**src/rtl/gpu_pkg.sv**
```systemverilog
// Shared opcodes, command-word field offsets and engine states for gpu_draw_engine.
// FILL_RECT is a legal opcode only when GPU_RECT_FILL_EN is defined.
package gpu_pkg;

  typedef enum logic [3:0] {
    OP_SET_XY1   = 4'b0001,
    OP_SET_XY2   = 4'b0010,
    OP_DRAW_LINE = 4'b0100,
    OP_FILL_RECT = 4'b1000
  } opcode_e;

  localparam int X_LSB  = 0;
  localparam int Y_LSB  = 12;
  localparam int G_LSB  = 8;
  localparam int B_LSB  = 16;
  localparam int OP_LSB = 28;

  typedef enum logic [2:0] {
    S_IDLE,
    S_DECODE,
    S_LINE_SETUP,
    S_LINE,
    S_RECT_SETUP,
    S_RECT
  } state_e;

  function automatic logic is_legal_op(input logic [3:0] op);
    case (op)
      OP_SET_XY1, OP_SET_XY2, OP_DRAW_LINE: return 1'b1;
`ifdef GPU_RECT_FILL_EN
      OP_FILL_RECT:                         return 1'b1;
`endif
      default:                              return 1'b0;
    endcase
  endfunction

endpackage

```
**src/rtl/gpu_cmd_fifo.sv**
```systemverilog
// Synchronous command FIFO with full/empty flags; read data is the current head word.
module gpu_cmd_fifo #(
  parameter int DATA_BITS = 32,
  parameter int DEPTH     = 4
) (
  input  logic                 clk,
  input  logic                 rst,
  input  logic                 push,
  input  logic                 pop,
  input  logic [DATA_BITS-1:0] wdata,
  output logic [DATA_BITS-1:0] rdata,
  output logic                 full,
  output logic                 empty
);

  localparam int PTR_BITS = $clog2(DEPTH);

  logic [DATA_BITS-1:0] mem [DEPTH];
  logic [PTR_BITS:0]    wr_ptr;
  logic [PTR_BITS:0]    rd_ptr;

  assign empty = (wr_ptr == rd_ptr);
  assign full  = (wr_ptr[PTR_BITS] != rd_ptr[PTR_BITS]) &&
                 (wr_ptr[PTR_BITS-1:0] == rd_ptr[PTR_BITS-1:0]);
  assign rdata = mem[rd_ptr[PTR_BITS-1:0]];

  always_ff @(posedge clk) begin
    if (rst) begin
      wr_ptr <= '0;
      rd_ptr <= '0;
    end else begin
      if (push && !full) wr_ptr <= wr_ptr + 1'b1;
      if (pop && !empty) rd_ptr <= rd_ptr + 1'b1;
    end
  end

  // NOTE: storage is not reset; the pointers alone decide which words are valid.
  always_ff @(posedge clk) begin
    if (push && !full) mem[wr_ptr[PTR_BITS-1:0]] <= wdata;
  end

endmodule

```
**src/rtl/gpu_draw_engine.sv**
```systemverilog
// Queued GPU draw engine: APB command port -> FIFO -> Bresenham line / rectangle fill pixel stream.
// Rectangle fill is built only when GPU_RECT_FILL_EN is defined.
module gpu_draw_engine
  import gpu_pkg::*;
#(
  parameter int WIDTH_BITS   = 10,
  parameter int HEIGHT_BITS  = 9,
  parameter int CHANNEL_BITS = 8,
  parameter int FIFO_DEPTH   = 4
) (
  input  logic                    clk,
  input  logic                    rst,
  input  logic [31:0]             pAddr_i,
  input  logic [31:0]             pDataWrite_i,
  input  logic                    pSel_i,
  input  logic                    pEnable_i,
  input  logic                    pWrite_i,
  output logic                    pReady_o,
  output logic                    pSlvErr_o,
  output logic [WIDTH_BITS-1:0]   x_o,
  output logic [HEIGHT_BITS-1:0]  y_o,
  output logic [CHANNEL_BITS-1:0] r_o,
  output logic [CHANNEL_BITS-1:0] g_o,
  output logic [CHANNEL_BITS-1:0] b_o,
  output logic                    pixel_valid_o,
  input  logic                    pixel_ready_i,
  output logic                    busy_o
);

  localparam int ERR_BITS = ((WIDTH_BITS > HEIGHT_BITS) ? WIDTH_BITS : HEIGHT_BITS) + 2;

  logic        fifo_full, fifo_empty, push, pop, access, handshake;
  logic [31:0] fifo_data, cmd;
  state_e      state, state_next;
  opcode_e     cmd_op;

  logic [WIDTH_BITS-1:0]  x1, x2, cur_x;
  logic [HEIGHT_BITS-1:0] y1, y2, cur_y;
  logic                   sx_neg, sy_neg, step_x, step_y, line_done;
  logic signed [ERR_BITS-1:0] dx, dy, err, err_next, dx_abs, dy_abs, dy_neg;
  logic signed [ERR_BITS:0]   e2, dx_ext, dy_ext;

  // Bits of the address and command word that carry no meaning here.
  logic unused_bits;
  assign unused_bits = ^{pAddr_i, cmd};

  assign access    = pSel_i & pEnable_i & pWrite_i & pReady_o;
  assign push      = access & is_legal_op(pDataWrite_i[OP_LSB +: 4]);
  assign pSlvErr_o = access & !is_legal_op(pDataWrite_i[OP_LSB +: 4]);
  assign pReady_o  = !fifo_full;
  assign busy_o    = (state != S_IDLE) | !fifo_empty;

  gpu_cmd_fifo #(
    .DATA_BITS (32),
    .DEPTH     (FIFO_DEPTH)
  ) u_fifo (
    .clk   (clk),
    .rst   (rst),
    .push  (push),
    .pop   (pop),
    .wdata (pDataWrite_i),
    .rdata (fifo_data),
    .full  (fifo_full),
    .empty (fifo_empty)
  );

  assign cmd_op = opcode_e'(cmd[OP_LSB +: 4]);
  assign x_o    = cur_x;
  assign y_o    = cur_y;

  // Line setup terms and one Bresenham step from the current error.
  assign dx_abs    = (x2 >= x1) ? ERR_BITS'(x2 - x1) : ERR_BITS'(x1 - x2);
  assign dy_abs    = (y2 >= y1) ? ERR_BITS'(y2 - y1) : ERR_BITS'(y1 - y2);
  assign dy_neg    = -dy_abs;
  assign e2        = {err, 1'b0};
  assign dx_ext    = dx;
  assign dy_ext    = dy;
  assign step_x    = (e2 >= dy_ext);
  assign step_y    = (e2 <= dx_ext);
  assign line_done = (cur_x == x2) && (cur_y == y2);

  always_comb begin
    err_next = err;
    if (step_x) err_next = err_next + dy;
    if (step_y) err_next = err_next + dx;
  end

`ifdef GPU_RECT_FILL_EN
  logic [WIDTH_BITS-1:0]  x_lo, x_hi;
  logic [HEIGHT_BITS-1:0] y_lo, y_hi;
  logic                   rect_done;
  assign rect_done     = (cur_x == x_hi) && (cur_y == y_hi);
  assign pixel_valid_o = (state == S_LINE) || (state == S_RECT);
`else
  assign pixel_valid_o = (state == S_LINE);
`endif
  assign handshake = pixel_valid_o & pixel_ready_i;

  always_ff @(posedge clk) begin
    if (rst) state <= S_IDLE;
    else     state <= state_next;
  end

  always_comb begin
    // NOTE: defaults first, so no path through the case leaves a latch behind.
    state_next = state;
    pop        = 1'b0;
    case (state)
      S_IDLE: if (!fifo_empty) begin
        pop        = 1'b1;
        state_next = S_DECODE;
      end
      S_DECODE: begin
        if (cmd_op == OP_DRAW_LINE) state_next = S_LINE_SETUP;
`ifdef GPU_RECT_FILL_EN
        else if (cmd_op == OP_FILL_RECT) state_next = S_RECT_SETUP;
`endif
        else state_next = S_IDLE;
      end
      S_LINE_SETUP: state_next = S_LINE;
      S_LINE:       if (handshake && line_done) state_next = S_IDLE;
`ifdef GPU_RECT_FILL_EN
      S_RECT_SETUP: state_next = S_RECT;
      S_RECT:       if (handshake && rect_done) state_next = S_IDLE;
`endif
      default:      state_next = S_IDLE;
    endcase
  end

  // NOTE: non-blocking assignments so every register updates from pre-edge values.
  always_ff @(posedge clk) begin
    if (rst) begin
      cmd    <= '0;
      x1     <= '0;
      y1     <= '0;
      x2     <= '0;
      y2     <= '0;
      cur_x  <= '0;
      cur_y  <= '0;
      dx     <= '0;
      dy     <= '0;
      err    <= '0;
      sx_neg <= 1'b0;
      sy_neg <= 1'b0;
      r_o    <= '0;
      g_o    <= '0;
      b_o    <= '0;
`ifdef GPU_RECT_FILL_EN
      x_lo   <= '0;
      x_hi   <= '0;
      y_lo   <= '0;
      y_hi   <= '0;
`endif
    end else begin
      case (state)
        S_IDLE: if (pop) cmd <= fifo_data;
        S_DECODE: begin
          case (cmd_op)
            OP_SET_XY1: begin
              x1 <= cmd[X_LSB +: WIDTH_BITS];
              y1 <= cmd[Y_LSB +: HEIGHT_BITS];
            end
            OP_SET_XY2: begin
              x2 <= cmd[X_LSB +: WIDTH_BITS];
              y2 <= cmd[Y_LSB +: HEIGHT_BITS];
            end
            default: begin
              r_o <= cmd[0 +: CHANNEL_BITS];
              g_o <= cmd[G_LSB +: CHANNEL_BITS];
              b_o <= cmd[B_LSB +: CHANNEL_BITS];
            end
          endcase
        end
        S_LINE_SETUP: begin
          cur_x  <= x1;
          cur_y  <= y1;
          dx     <= dx_abs;
          dy     <= dy_neg;
          err    <= dx_abs + dy_neg;
          sx_neg <= (x2 < x1);
          sy_neg <= (y2 < y1);
        end
        S_LINE: if (handshake && !line_done) begin
          if (step_x) cur_x <= sx_neg ? cur_x - 1'b1 : cur_x + 1'b1;
          if (step_y) cur_y <= sy_neg ? cur_y - 1'b1 : cur_y + 1'b1;
          err <= err_next;
        end
`ifdef GPU_RECT_FILL_EN
        S_RECT_SETUP: begin
          x_lo  <= (x1 < x2) ? x1 : x2;
          x_hi  <= (x1 < x2) ? x2 : x1;
          y_lo  <= (y1 < y2) ? y1 : y2;
          y_hi  <= (y1 < y2) ? y2 : y1;
          cur_x <= (x1 < x2) ? x1 : x2;
          cur_y <= (y1 < y2) ? y1 : y2;
        end
        S_RECT: if (handshake && !rect_done) begin
          if (cur_x == x_hi) begin
            cur_x <= x_lo;
            cur_y <= cur_y + 1'b1;
          end else begin
            cur_x <= cur_x + 1'b1;
          end
        end
`endif
        default: ;
      endcase
    end
  end

endmodule

```
**config.mk**
```make
export PLATFORM = ihp-sg13g2
export DESIGN_NAME = gpu_draw_engine
export DESIGN_NICKNAME = d
export VERILOG_FILES = /design/src/rtl/gpu_pkg.sv /design/src/rtl/gpu_cmd_fifo.sv /design/src/rtl/gpu_draw_engine.sv
export SDC_FILE = /design/constraint.sdc
export NUM_CORES = 1
export LEC_CHECK = 0
export BUFFER_PORTS_ARGS = -buffer_cell sg13g2_buf_4
export CORE_ASPECT_RATIO = 1.25
export CORE_UTILIZATION = 65
export DETAILED_ROUTE_END_ITERATION = 6
export GPL_ROUTABILITY_DRIVEN = 0
export PLACE_DENSITY = 0.87
export SYNTH_ARGS = -nofsm -noshare
export SYNTH_HDL_FRONTEND = slang
export SYNTH_HIERARCHICAL = 1
export SYNTH_SLANG_ARGS = --single-unit
```
**constraint.sdc**
```tcl
create_clock -name clk -period 4.04 [get_ports clk]
set_input_delay 0.202 -clock clk [delete_from_list [all_inputs] [get_ports clk]]
set_output_delay 0.202 -clock clk [all_outputs]
set_load 0.02 [all_outputs]
```
* Word level (Yosys, flattened, before mapping)
Memories as Yosys holds them, arrays and structs flattened. A register that Yosys moved wholly into a read port is not among the register bits.
Cells that the tools add are included.
Widths: inputs -> output; s select.
** Storage, ports and cells
- Input bits :: 70
- Memories kept :: 1
- Output and inout port bits :: 47
- Bits in registers :: 128
- Bits in writable memories :: 128
- Logic and storage cells :: 111
** Memory list
- u_fifo.mem :: depth 4, bits a word 32, read ports 1, clocked after Yosys merged registers in 1, write ports 1, line gpu_cmd_fifo.sv:18 : logic [DATA_BITS-1:0] mem [DEPTH];
** Cells by class
- Reductions and logical operators :: 23
- Order comparisons :: 6
- Bitwise gates (word level) :: 8
- Add/sub/neg operators :: 14
- Eq/ne operators :: 19
- Multiplexer cells :: 23
** Operators by type and width (number)
- $mux 12 :: 5
- $add 12x12->12 :: 3
- $mux 10 :: 3
- $mux 9 :: 3
- $pmux 12 s2 :: 1
- $sub 10x10->11 :: 2
- $pmux 10 s2 :: 1
- $sub 9x9->10 :: 2
- $pmux 9 s2 :: 1
- $ge 13x12->1 :: 1
- $le 13x12->1 :: 1
- $neg 12->12 :: 1
- $pmux 3 s4 :: 1
- $reduce_and 2->1 :: 6
- $add 10x1->10 const B :: 1
- $eq 10x10->1 :: 1
- $ge 10x10->1 :: 1
- $lt 10x10->1 :: 1
- $sub 10x1->10 const B :: 1
- $add 9x1->9 const B :: 1
- $eq 9x9->1 :: 1
- $ge 9x9->1 :: 1
- $lt 9x9->1 :: 1
- $sub 9x1->9 const B :: 1
- 25 further kinds :: 52

* Depth between registers and ports, before layout
Gate-level depths: netlist (run 1).
- Depth after elaboration :: 8
- Depth in mapped cells :: 21
- Depth with buffers taken out :: 16

* Hierarchy
The synthesis (run 1) kept the hierarchy.
** Modules (own cells, without submodules)
- gpu_draw_engine :: area each 20613.9 um^2, seq. area each 7103.4 um^2, instances 1, cells an instance 1597
- gpu_cmd_fifo :: area each 10977.1 um^2, seq. area each 6662.5 um^2, instances 1, cells an instance 356

* Worst setup path after synthesis (run 1)
OpenSTA, ideal clock, no wires.
- Path type :: register to register
- From :: reg y2[0]
- To :: reg err[9]
- Required time :: 3.902 ns
- Cell stages (with the launch flop) :: 20
- Period minus slack after synthesis :: 2.702 ns
- Setup time :: 0.138 ns
- Arrival time :: 2.563 ns
- Path slack :: 1.338 ns
- Buffers on the path :: 5
- Path through :: dfrbpq_1 -> buf_16 -> xnor2_1 -> and4_1 -> buf_8 -> a221oi_1 -> a221oi_1 -> buf_4 -> buf_8 -> a21oi_1 -> nor4_2 -> nand4_1 -> a21o_1 -> buf_2 -> a21o_1 -> nor3_1 -> o21ai_1 -> a21oi_1 -> mux2_1 -> a221oi_1
** On the way
- Longest elaborated chain between the ends :: 6
- Elaborated cells on any way between the ends :: 13
- Classes of those cells :: add/sub: 4; order compare: 1; eq/ne: 2; mux: 2; reduce/logical: 4
** RTL lines
- start, declared :: line gpu_draw_engine.sv:38 : logic [HEIGHT_BITS-1:0] y1, y2, cur_y;
- start signal, assigned :: line gpu_draw_engine.sv:165 : y2 <= cmd[Y_LSB +: HEIGHT_BITS];
- parallel branches: the longest is 6 deep, another holds $neg 12->12
- end signal, assigned :: line gpu_draw_engine.sv:179 : err <= dx_abs + dy_neg;
- end signal, assigned :: line gpu_draw_engine.sv:186 : err <= err_next;
- end, declared :: line gpu_draw_engine.sv:40 : logic signed [ERR_BITS-1:0] dx, dy, err, err_next, dx_abs, dy_abs, dy_neg;
Parallel ways; which one is timed is not known.
A chain may end at the register's enable or synchronous reset.

* Worst setup path in the final report (run 1)
- From :: reg y1[0]
- To :: reg err[9]
** On the way
- Longest elaborated chain between the ends :: 5
- Elaborated cells on any way between the ends :: 7
- Classes of those cells :: add/sub: 4; order compare: 1; mux: 2
** RTL lines
- start, declared :: line gpu_draw_engine.sv:38
- start signal, assigned :: line gpu_draw_engine.sv:161 : y1 <= cmd[Y_LSB +: HEIGHT_BITS];
- $sub 9x9->10 or $ge 9x9->1 (tied branches) :: line gpu_draw_engine.sv:73 : assign dy_abs = (y2 >= y1) ? ERR_BITS'(y2 - y1) : ERR_BITS'(y1 - y2);
- $mux 12 * :: line gpu_draw_engine.sv:73
- $neg 12->12 * :: line gpu_draw_engine.sv:74 : assign dy_neg = -dy_abs;
- $add 12x12->12 * :: line gpu_draw_engine.sv:179
- $pmux 12 s2 * :: line gpu_draw_engine.sv:155 : case (state)
Every way passes the cells marked *; elsewhere a longest branch is shown, timed or not.

==> results of run 1 <==
[stage by stage]
step	instance area, µm²	cells	setup slack, ns	power (mW)
2_1_floorplan	32300	2180	1.34	3.89
4_1_cts	34800	2271	0.573	6.39
3_5_place_dp	32700	2220	0.567	3.97
6_report	34800	2271	0.462	6.39
3_3_place_gp	32700	2220	0.757	3.95
5_1_grt	34800	2271	0.242	6.51
[final timing paths]
kind | startpoint | to | slack (ns)
max reg2reg | y1[0] | err[9] | 0.46
min reg2reg | b_o[6] | b_o[6] | 0.30
min | rst | u_fifo/wr_ptr[1] | 0.09
max | y1[0] | err[9] | 0.46
[layout make-up]
type / instances / area share
multi-input combinational: 1417 / 0.441
sequential: 265 / 0.373
clock buffer: 50 / 0.0596
timing repair buffer: 205 / 0.0595
tie: 265 / 0.0553
inverter: 68 / 0.0106
clock inverter: 1 / 0.000157
[power groups by stage]
stage	combinational, mW	sequential, mW	clock (mW)
after floorplan	0.165	3.73	0
after global placement	0.218	3.73	0
after detailed placement	0.227	3.74	0
after CTS	0.234	3.72	2.44
after global routing	0.262	3.72	2.53
final	0.241	3.72	2.43
[sequential cells by signal, summed over array words and instances, names as in the netlist, 2 cells and up, named ones only]
signal         count
x_o               10
u_fifo/mem       112
r_o                8
y1                 9
err               12
g_o                8
u_fifo/rd_ptr      3
y2                 9
x2                10
x1                10
y_o                9
b_o                8
state              2
dx                10
cmd               28
u_fifo/wr_ptr      3
dy                10
[per-layer routing]
| metal | vias to the layer above | part of all wire | global-route usage |
|---|---|---|---|
| Metal3 | 766 | 0.35 | 0.158 |
| Metal1 | 7290 | - | - |
| Metal2 | 6837 | 0.56 | 0.361 |
| Metal5 | - | 0.00023 | 0 |
| Metal4 | 5 | 0.086 | 0.00953 |
==> insert_results.sql, run 1 <==
INSERT INTO impl_metrics (metric_group, metric, value, unit) VALUES
('run_status', 'run_status', 'finished clean', ''),
('route', 'vias_per_cell', '6.56', ''),
('setup_path', 'cp_num_cells', '18', ''),
('cells_and_area', 'multi_input_comb_area', '15300', 'µm²'),
('placement', 'place.detailed.hpwl', '47.3', 'mm'),
('route', 'antenna_violating_nets_post_route', '0', ''),
('power_and_ir_drop', 'vdd_drop_max', '2910', 'µV'),
('setup_path', 'critPathMostFrequentCell', 'a221oi_1', ''),
('synth', 'postSynthCellCount', '1917', ''),
('floorplan', 'tapcell.inserted', '0', ''),
('job', 'maxCapViolations', '0', ''),
('synth', 'synth_area', '30400', 'µm²'),
('floorplan', 'rows', '63', ''),
('timing', 'timing_max_transition_violations_final', '0', ''),
('timing', 'timing.setup.tns', '0', 'ns'),
('power_and_ir_drop', 'sequentialPowerShare', '0.582', ''),
('cells_and_area', 'finalCoreUtilization', '0.757', ''),
('cells_and_area', 'layout_commonest_cell', 'nand2_1', ''),
('timing', 'worst_slew_pin_slew', '0.441', 'ns'),
('timing', 'finalCriticalPeriod', '3.58', 'ns'),
('clock_tree', 'cts_inserted_buffers', '43', ''),
('timing', 'finalHoldViolations', '0', ''),
('power_and_ir_drop', 'powerDensity', '184', 'nW/µm²'),
('setup_path', 'crit_family', 'compound AO/OA/AOI/OAI gates', ''),
('power_and_ir_drop', 'power_frac_comb', '0.038', ''),
('clock_tree', 'postCtsSetupRepairBufs', '0', ''),
('timing', 'finalHoldWorstSlack', '0.0855', 'ns'),
('timing', 'post-route-period-util', '0.886', ''),
('setup_path', 'data_required_critical_path', '4.20', 'ns'),
('worst_hold_path', 'holdCritPathClass', 'primary input to flop', ''),
('cells_and_area', 'layout.nets', '2335', ''),
('route', 'drt-wirelength-per-cell', '27.2', 'µm'),
('setup_path', 'setup.worst_path.end_class', 'flop', ''),
('global_route', 'grt_max_degree', '9', ''),
('timing', 'finalClockSkew', '0.00530', 'ns'),
('setup_path', 'slowest_stage', 'a221oi_1', ''),
('clock_tree', 'cts.root.buffer_cell', 'buf_8', ''),
('clock_tree', 'cts.hold.buffers_added', '0', ''),
('timing', 'fmaxAchievable', '279', 'MHz'),
('floorplan', 'die_x', '228', 'µm'),
('route', 'routed_wl', '61.7', 'mm'),
('clock_tree', 'clk-insertion-delay-late', '0.30', 'ns'),
('cells_and_area', 'mostFrequentLayoutCells', '301 x nand2_1, 265 x dfrbpq_1, 265 x tiehi', ''),
('setup_path', 'critPathMaxFanout', '8', ''),
('timing', 'pins_over_their_fanout_limit', '0', ''),
('power_and_ir_drop', 'total_net_switching_power', '953', 'µW'),
('clock_tree', 'post_cts_resized', '0', ''),
('setup_path', 'worst_ep_arrival_time', '3.74', 'ns'),
('cells_and_area', 'final.fill_count', '1867', ''),
('setup_path', 'ff2ff_path_depth', '18', ''),
('worst_hold_path', 'min_delay_path_depth', '2', ''),
('setup_path', 'timing.setup.critical_path_class', 'flop to flop', ''),
('timing', 'report.final.setup_viol', '0', ''),
('global_route', 'globalRouteOverflowTotal', '0', ''),
('timing', 'grt_setup_unrepaired', 'false', ''),
('route', 'detailroute.wirelength.metal3', '21.6', 'mm'),
('cells_and_area', 'drive_above_1_share', '0.0674', ''),
('timing', 'max_slew_margin', '0.824', ''),
('setup_path', 'worstSetupStartpointType', 'flop', ''),
('setup_path', 'critical-path-max-stage-delay', '0.39', 'ns'),
('route', 'wl_metal4', '5.30', 'mm'),
('route', 'detail_route.drc_violations', '0', ''),
('route', 'drt-metal2-wl', '34.7', 'mm'),
('floorplan', 'ioPinCount', '117', ''),
('power_and_ir_drop', 'power_frac_clock', '0.381', ''),
('synth', 'yosys_warnings', '4', ''),
('cells_and_area', 'area_delta_synth_final', '14.5', '%'),
('power_and_ir_drop', 'static_leakage', '935', 'nW'),
('setup_path', 'crit_chain', 'xnor2_1, buf_1, and4_1, a221oi_1, a221oi_1, buf_1, buf_1, a21oi_1, nor3_1, o21ai_1, a21oi_2, a21oi_1, o21ai_1, nor3_1, a221oi_1, a21oi_1, mux2_1, a221oi_1', ''),
('floorplan', 'die_h', '277', 'µm'),
('clock_tree', 'clockBufferDepth', '3', '');
Note: power is estimated with default switching activity, not from simulation.
==> inputs of run 2 (changes only) <==
--- a/config.mk
+++ b/config.mk
@@ -6,7 +6,6 @@
 export NUM_CORES = 1
 export LEC_CHECK = 0
 export BUFFER_PORTS_ARGS = -buffer_cell sg13g2_buf_4
-export CORE_ASPECT_RATIO = 1.25
 export CORE_UTILIZATION = 65
 export DETAILED_ROUTE_END_ITERATION = 6
 export GPL_ROUTABILITY_DRIVEN = 0
==> constraint.sdc (replaced) <==
create_clock -name clk -period 4.04 [get_ports clk]
set_input_delay 0.202 -clock clk [delete_from_list [all_inputs] [get_ports clk]]
set_output_delay 0.202 -clock clk [all_outputs]
set_load 0.01 [all_outputs]
==> run 2 against run 1 <==
Compared with the run above:
- core utilization up 0.50 points
- power up 0.29%
- non-clock buffer count is 3 lower
- register-to-register slack worse by 0.07 ns
- global-route usage grew 0.33 points
- final cell count is 0.13% lower
- clock power is essentially flat
==> insert_results.sql, run 2 (synthesis results as in run 1) <==
INSERT INTO impl_metrics (metric_group, metric, value, unit) VALUES
('floorplan', 'rows', '56', ''),
('power_and_ir_drop', 'power_frac_clock', '0.382', ''),
('clock_tree', 'cts.sink_count', '265', ''),
('run_status', 'run_status', 'finished clean', ''),
('route', 'drt-wirelength-per-cell', '27.8', 'µm'),
('clock_tree', 'path_clk_slew', '0.03', 'ns'),
('cells_and_area', 'area_delta_synth_final', '14.4', '%'),
('cells_and_area', 'post_layout_nonfiller_instances', '2268', ''),
('cells_and_area', 'layout_commonest_cell', 'nand2_1', ''),
('setup_path', 'critPathMaxFanout', '8', ''),
('placement', 'place_inst', '2217', ''),
('clock_tree', 'cts_max_level', '3', ''),
('cells_and_area', 'layout.nets', '2332', ''),
('floorplan', 'initial_utilization', '0.666', ''),
('power_and_ir_drop', 'fin_total_pwr', '6.41', 'mW'),
('global_route', 'first_global_vias', '14300', ''),
('cells_and_area', 'mostFrequentLayoutCells', '301 x nand2_1, 265 x dfrbpq_1, 265 x tiehi', ''),
('global_route', 'antenna_violations_before_repair', '0', ''),
('cells_and_area', 'drive_above_1_share', '0.0675', ''),
('clock_tree', 'clk-insertion-delay-late', '0.31', 'ns'),
('clock_tree', 'cts.root.buffer_cell', 'buf_8', ''),
('timing', 'worst_slew_pin_slew', '0.676', 'ns'),
('timing', 'report.final.setup_viol', '0', ''),
('power_and_ir_drop', 'total_net_switching_power', '973', 'µW'),
('placement', 'detailedPlace.worstSlack', '0.596', 'ns'),
('setup_path', 'setup.worst_path.end_class', 'flop', ''),
('placement', 'number_of_buffers_inserted_by_port_buffering', '80', ''),
('worst_hold_path', 'holdCritPathClass', 'primary input to flop', ''),
('cells_and_area', 'number_of_flip_flops_in_the_largest_register', '112', ''),
('clock_tree', 'cts.hold.buffers_added', '0', ''),
('timing', 'finalClockSkew', '0.00991', 'ns'),
('floorplan', 'fp.dieArea', '63100', 'µm²'),
('cells_and_area', 'finalCoreUtilization', '0.762', ''),
('setup_path', 'data_required_critical_path', '4.21', 'ns'),
('route', 'antenna_violating_nets_post_route', '0', ''),
('route', 'vias_per_cell', '6.61', ''),
('timing', 'post-route-period-util', '0.902', ''),
('timing', 'finalCriticalPeriod', '3.65', 'ns'),
('power_and_ir_drop', 'powerDensity', '184', 'nW/µm²'),
('placement', 'dpl-instance-area', '32700', 'µm²'),
('route', 'detail_route.drc_violations', '0', ''),
('floorplan', 'tapcell.inserted', '0', ''),
('power_and_ir_drop', 'p_int', '5.43', 'mW'),
('job', 'maxCapViolations', '0', ''),
('power_and_ir_drop', 'vdd_drop_max', '3600', 'µV'),
('power_and_ir_drop', 'power.share.switching', '0.152', ''),
('clock_tree', 'cts_inserted_buffers', '43', ''),
('global_route', 'grt_first_pass_wirelength', '98.4', 'mm'),
('timing', 'max_slew_margin', '0.730', ''),
('timing', 'grt_setup_unrepaired', 'false', ''),
('timing', 'slack_of_the_critical_path', '0.395', 'ns'),
('clock_tree', 'post_cts_resized', '0', ''),
('route', 'drt-initial-drc-count', '1186', ''),
('floorplan', 'ioPinCount', '117', ''),
('cells_and_area', 'final_design_area_no_fill', '34700', 'µm²'),
('setup_path', 'worstSetupStartpointType', 'flop', ''),
('timing', 'timing.setup.tns', '0', 'ns'),
('setup_path', 'timing.setup.critical_path_class', 'flop to flop', ''),
('setup_path', 'worst_ep_arrival_time', '3.81', 'ns'),
('placement', 'place.detailed.hpwl', '46.7', 'mm'),
('timing', 'fmaxAchievable', '274', 'MHz'),
('cells_and_area', 'antenna_cells', '0', ''),
('timing', 'pins_over_their_fanout_limit', '0', ''),
('global_route', 'grt_max_degree', '9', ''),
('route', 'vias_after_detailed_routing', '15000', ''),
('timing', 'timing_max_transition_violations_final', '0', ''),
('power_and_ir_drop', 'power_frac_comb', '0.037', ''),
('timing', 'finalHoldViolations', '0', ''),
('cells_and_area', 'final.fill_count', '1848', ''),
('floorplan', 'die_x', '251', 'µm'),
('power_and_ir_drop', 'static_leakage', '910', 'nW'),
('clock_tree', 'cts_tree', 'done', ''),
('route', 'routed_wl', '63.1', 'mm'),
('floorplan', 'die_h', '251', 'µm'),
('floorplan', 'fp.coreArea', '45600', 'µm²'),
('global_route', 'global_route.usage.total', '0.130', ''),
('clock_tree', 'clockBufferDepth', '3', ''),
('timing', 'finalHoldWorstSlack', '0.0944', 'ns'),
('route', 'first_pass_iters', '5', ''),
('clock_tree', 'postCtsSetupRepairBufs', '0', ''),
('global_route', 'globalRouteOverflowTotal', '0', ''),
('power_and_ir_drop', 'sequentialPowerShare', '0.580', '');
[run 2: cell count changes in the layout (fill, tap and decap cells not counted), sizes merged]
cell	previous run	this run
buf	255	252
[run 2: worst paths after layout]
path | cells after the start | slack, ns | endpoint | startpoint
worst min register to register | 2 | 0.30 | y1[4] | y1[4]
worst min-delay path | 2 | 0.09 | u_fifo/mem[3][19] | pDataWrite_i[19]
worst max register to register | 16 | 0.39 | err[11] | y1[0]
worst max-delay path | 16 | 0.39 | err[11] | y1[0]
[run 2: area by class of cell]
type                    count  area, µm²  area share
multi-input cells        1417      15300       0.442
flip-flops and latches    265      13000       0.374
clock buffers              50       2070      0.0596
repair buffers            202       2050      0.0589
tie cells                 265       1920      0.0553
inverters                  68        370      0.0107
clock inverters             1       5.44    0.000157
[run 2: layer usage]
| metal | GRT usage | wire (µm) | up-vias |
|---|---|---|---|
| Metal1 | - | - | 7275 |
| Metal2 | 0.356 | 34500 | 7010 |
| Metal3 | 0.176 | 24200 | 705 |
| Metal4 | 0.00858 | 4460 | 2 |
| Metal5 | 0 | 4 | - |
[run 2: power by group through the flow]
stage	Combinational, mW	Sequential, mW	Clock [mW]
floorplan	0.165	3.73	0
global placement	0.217	3.74	0
detailed placement	0.225	3.74	0
CTS	0.232	3.72	2.45
global route	0.262	3.72	2.55
finish	0.240	3.72	2.45
[run 2: worst max-delay path, cell delays in order, from the launching register on]
cell      delay [ns]
dfrbpq_1        0.29
xnor2_1         0.38
and4_1          0.32
a221oi_1        0.13
a221oi_1        0.38
buf_1           0.26
nand3_1         0.14
a22oi_1         0.13
xor2_1          0.32
a21oi_1         0.16
o21ai_1         0.07
o21ai_1         0.16
nor3_1          0.18
a221oi_1        0.15
a22oi_1         0.18
nand3b_1        0.12
a221oi_1        0.13
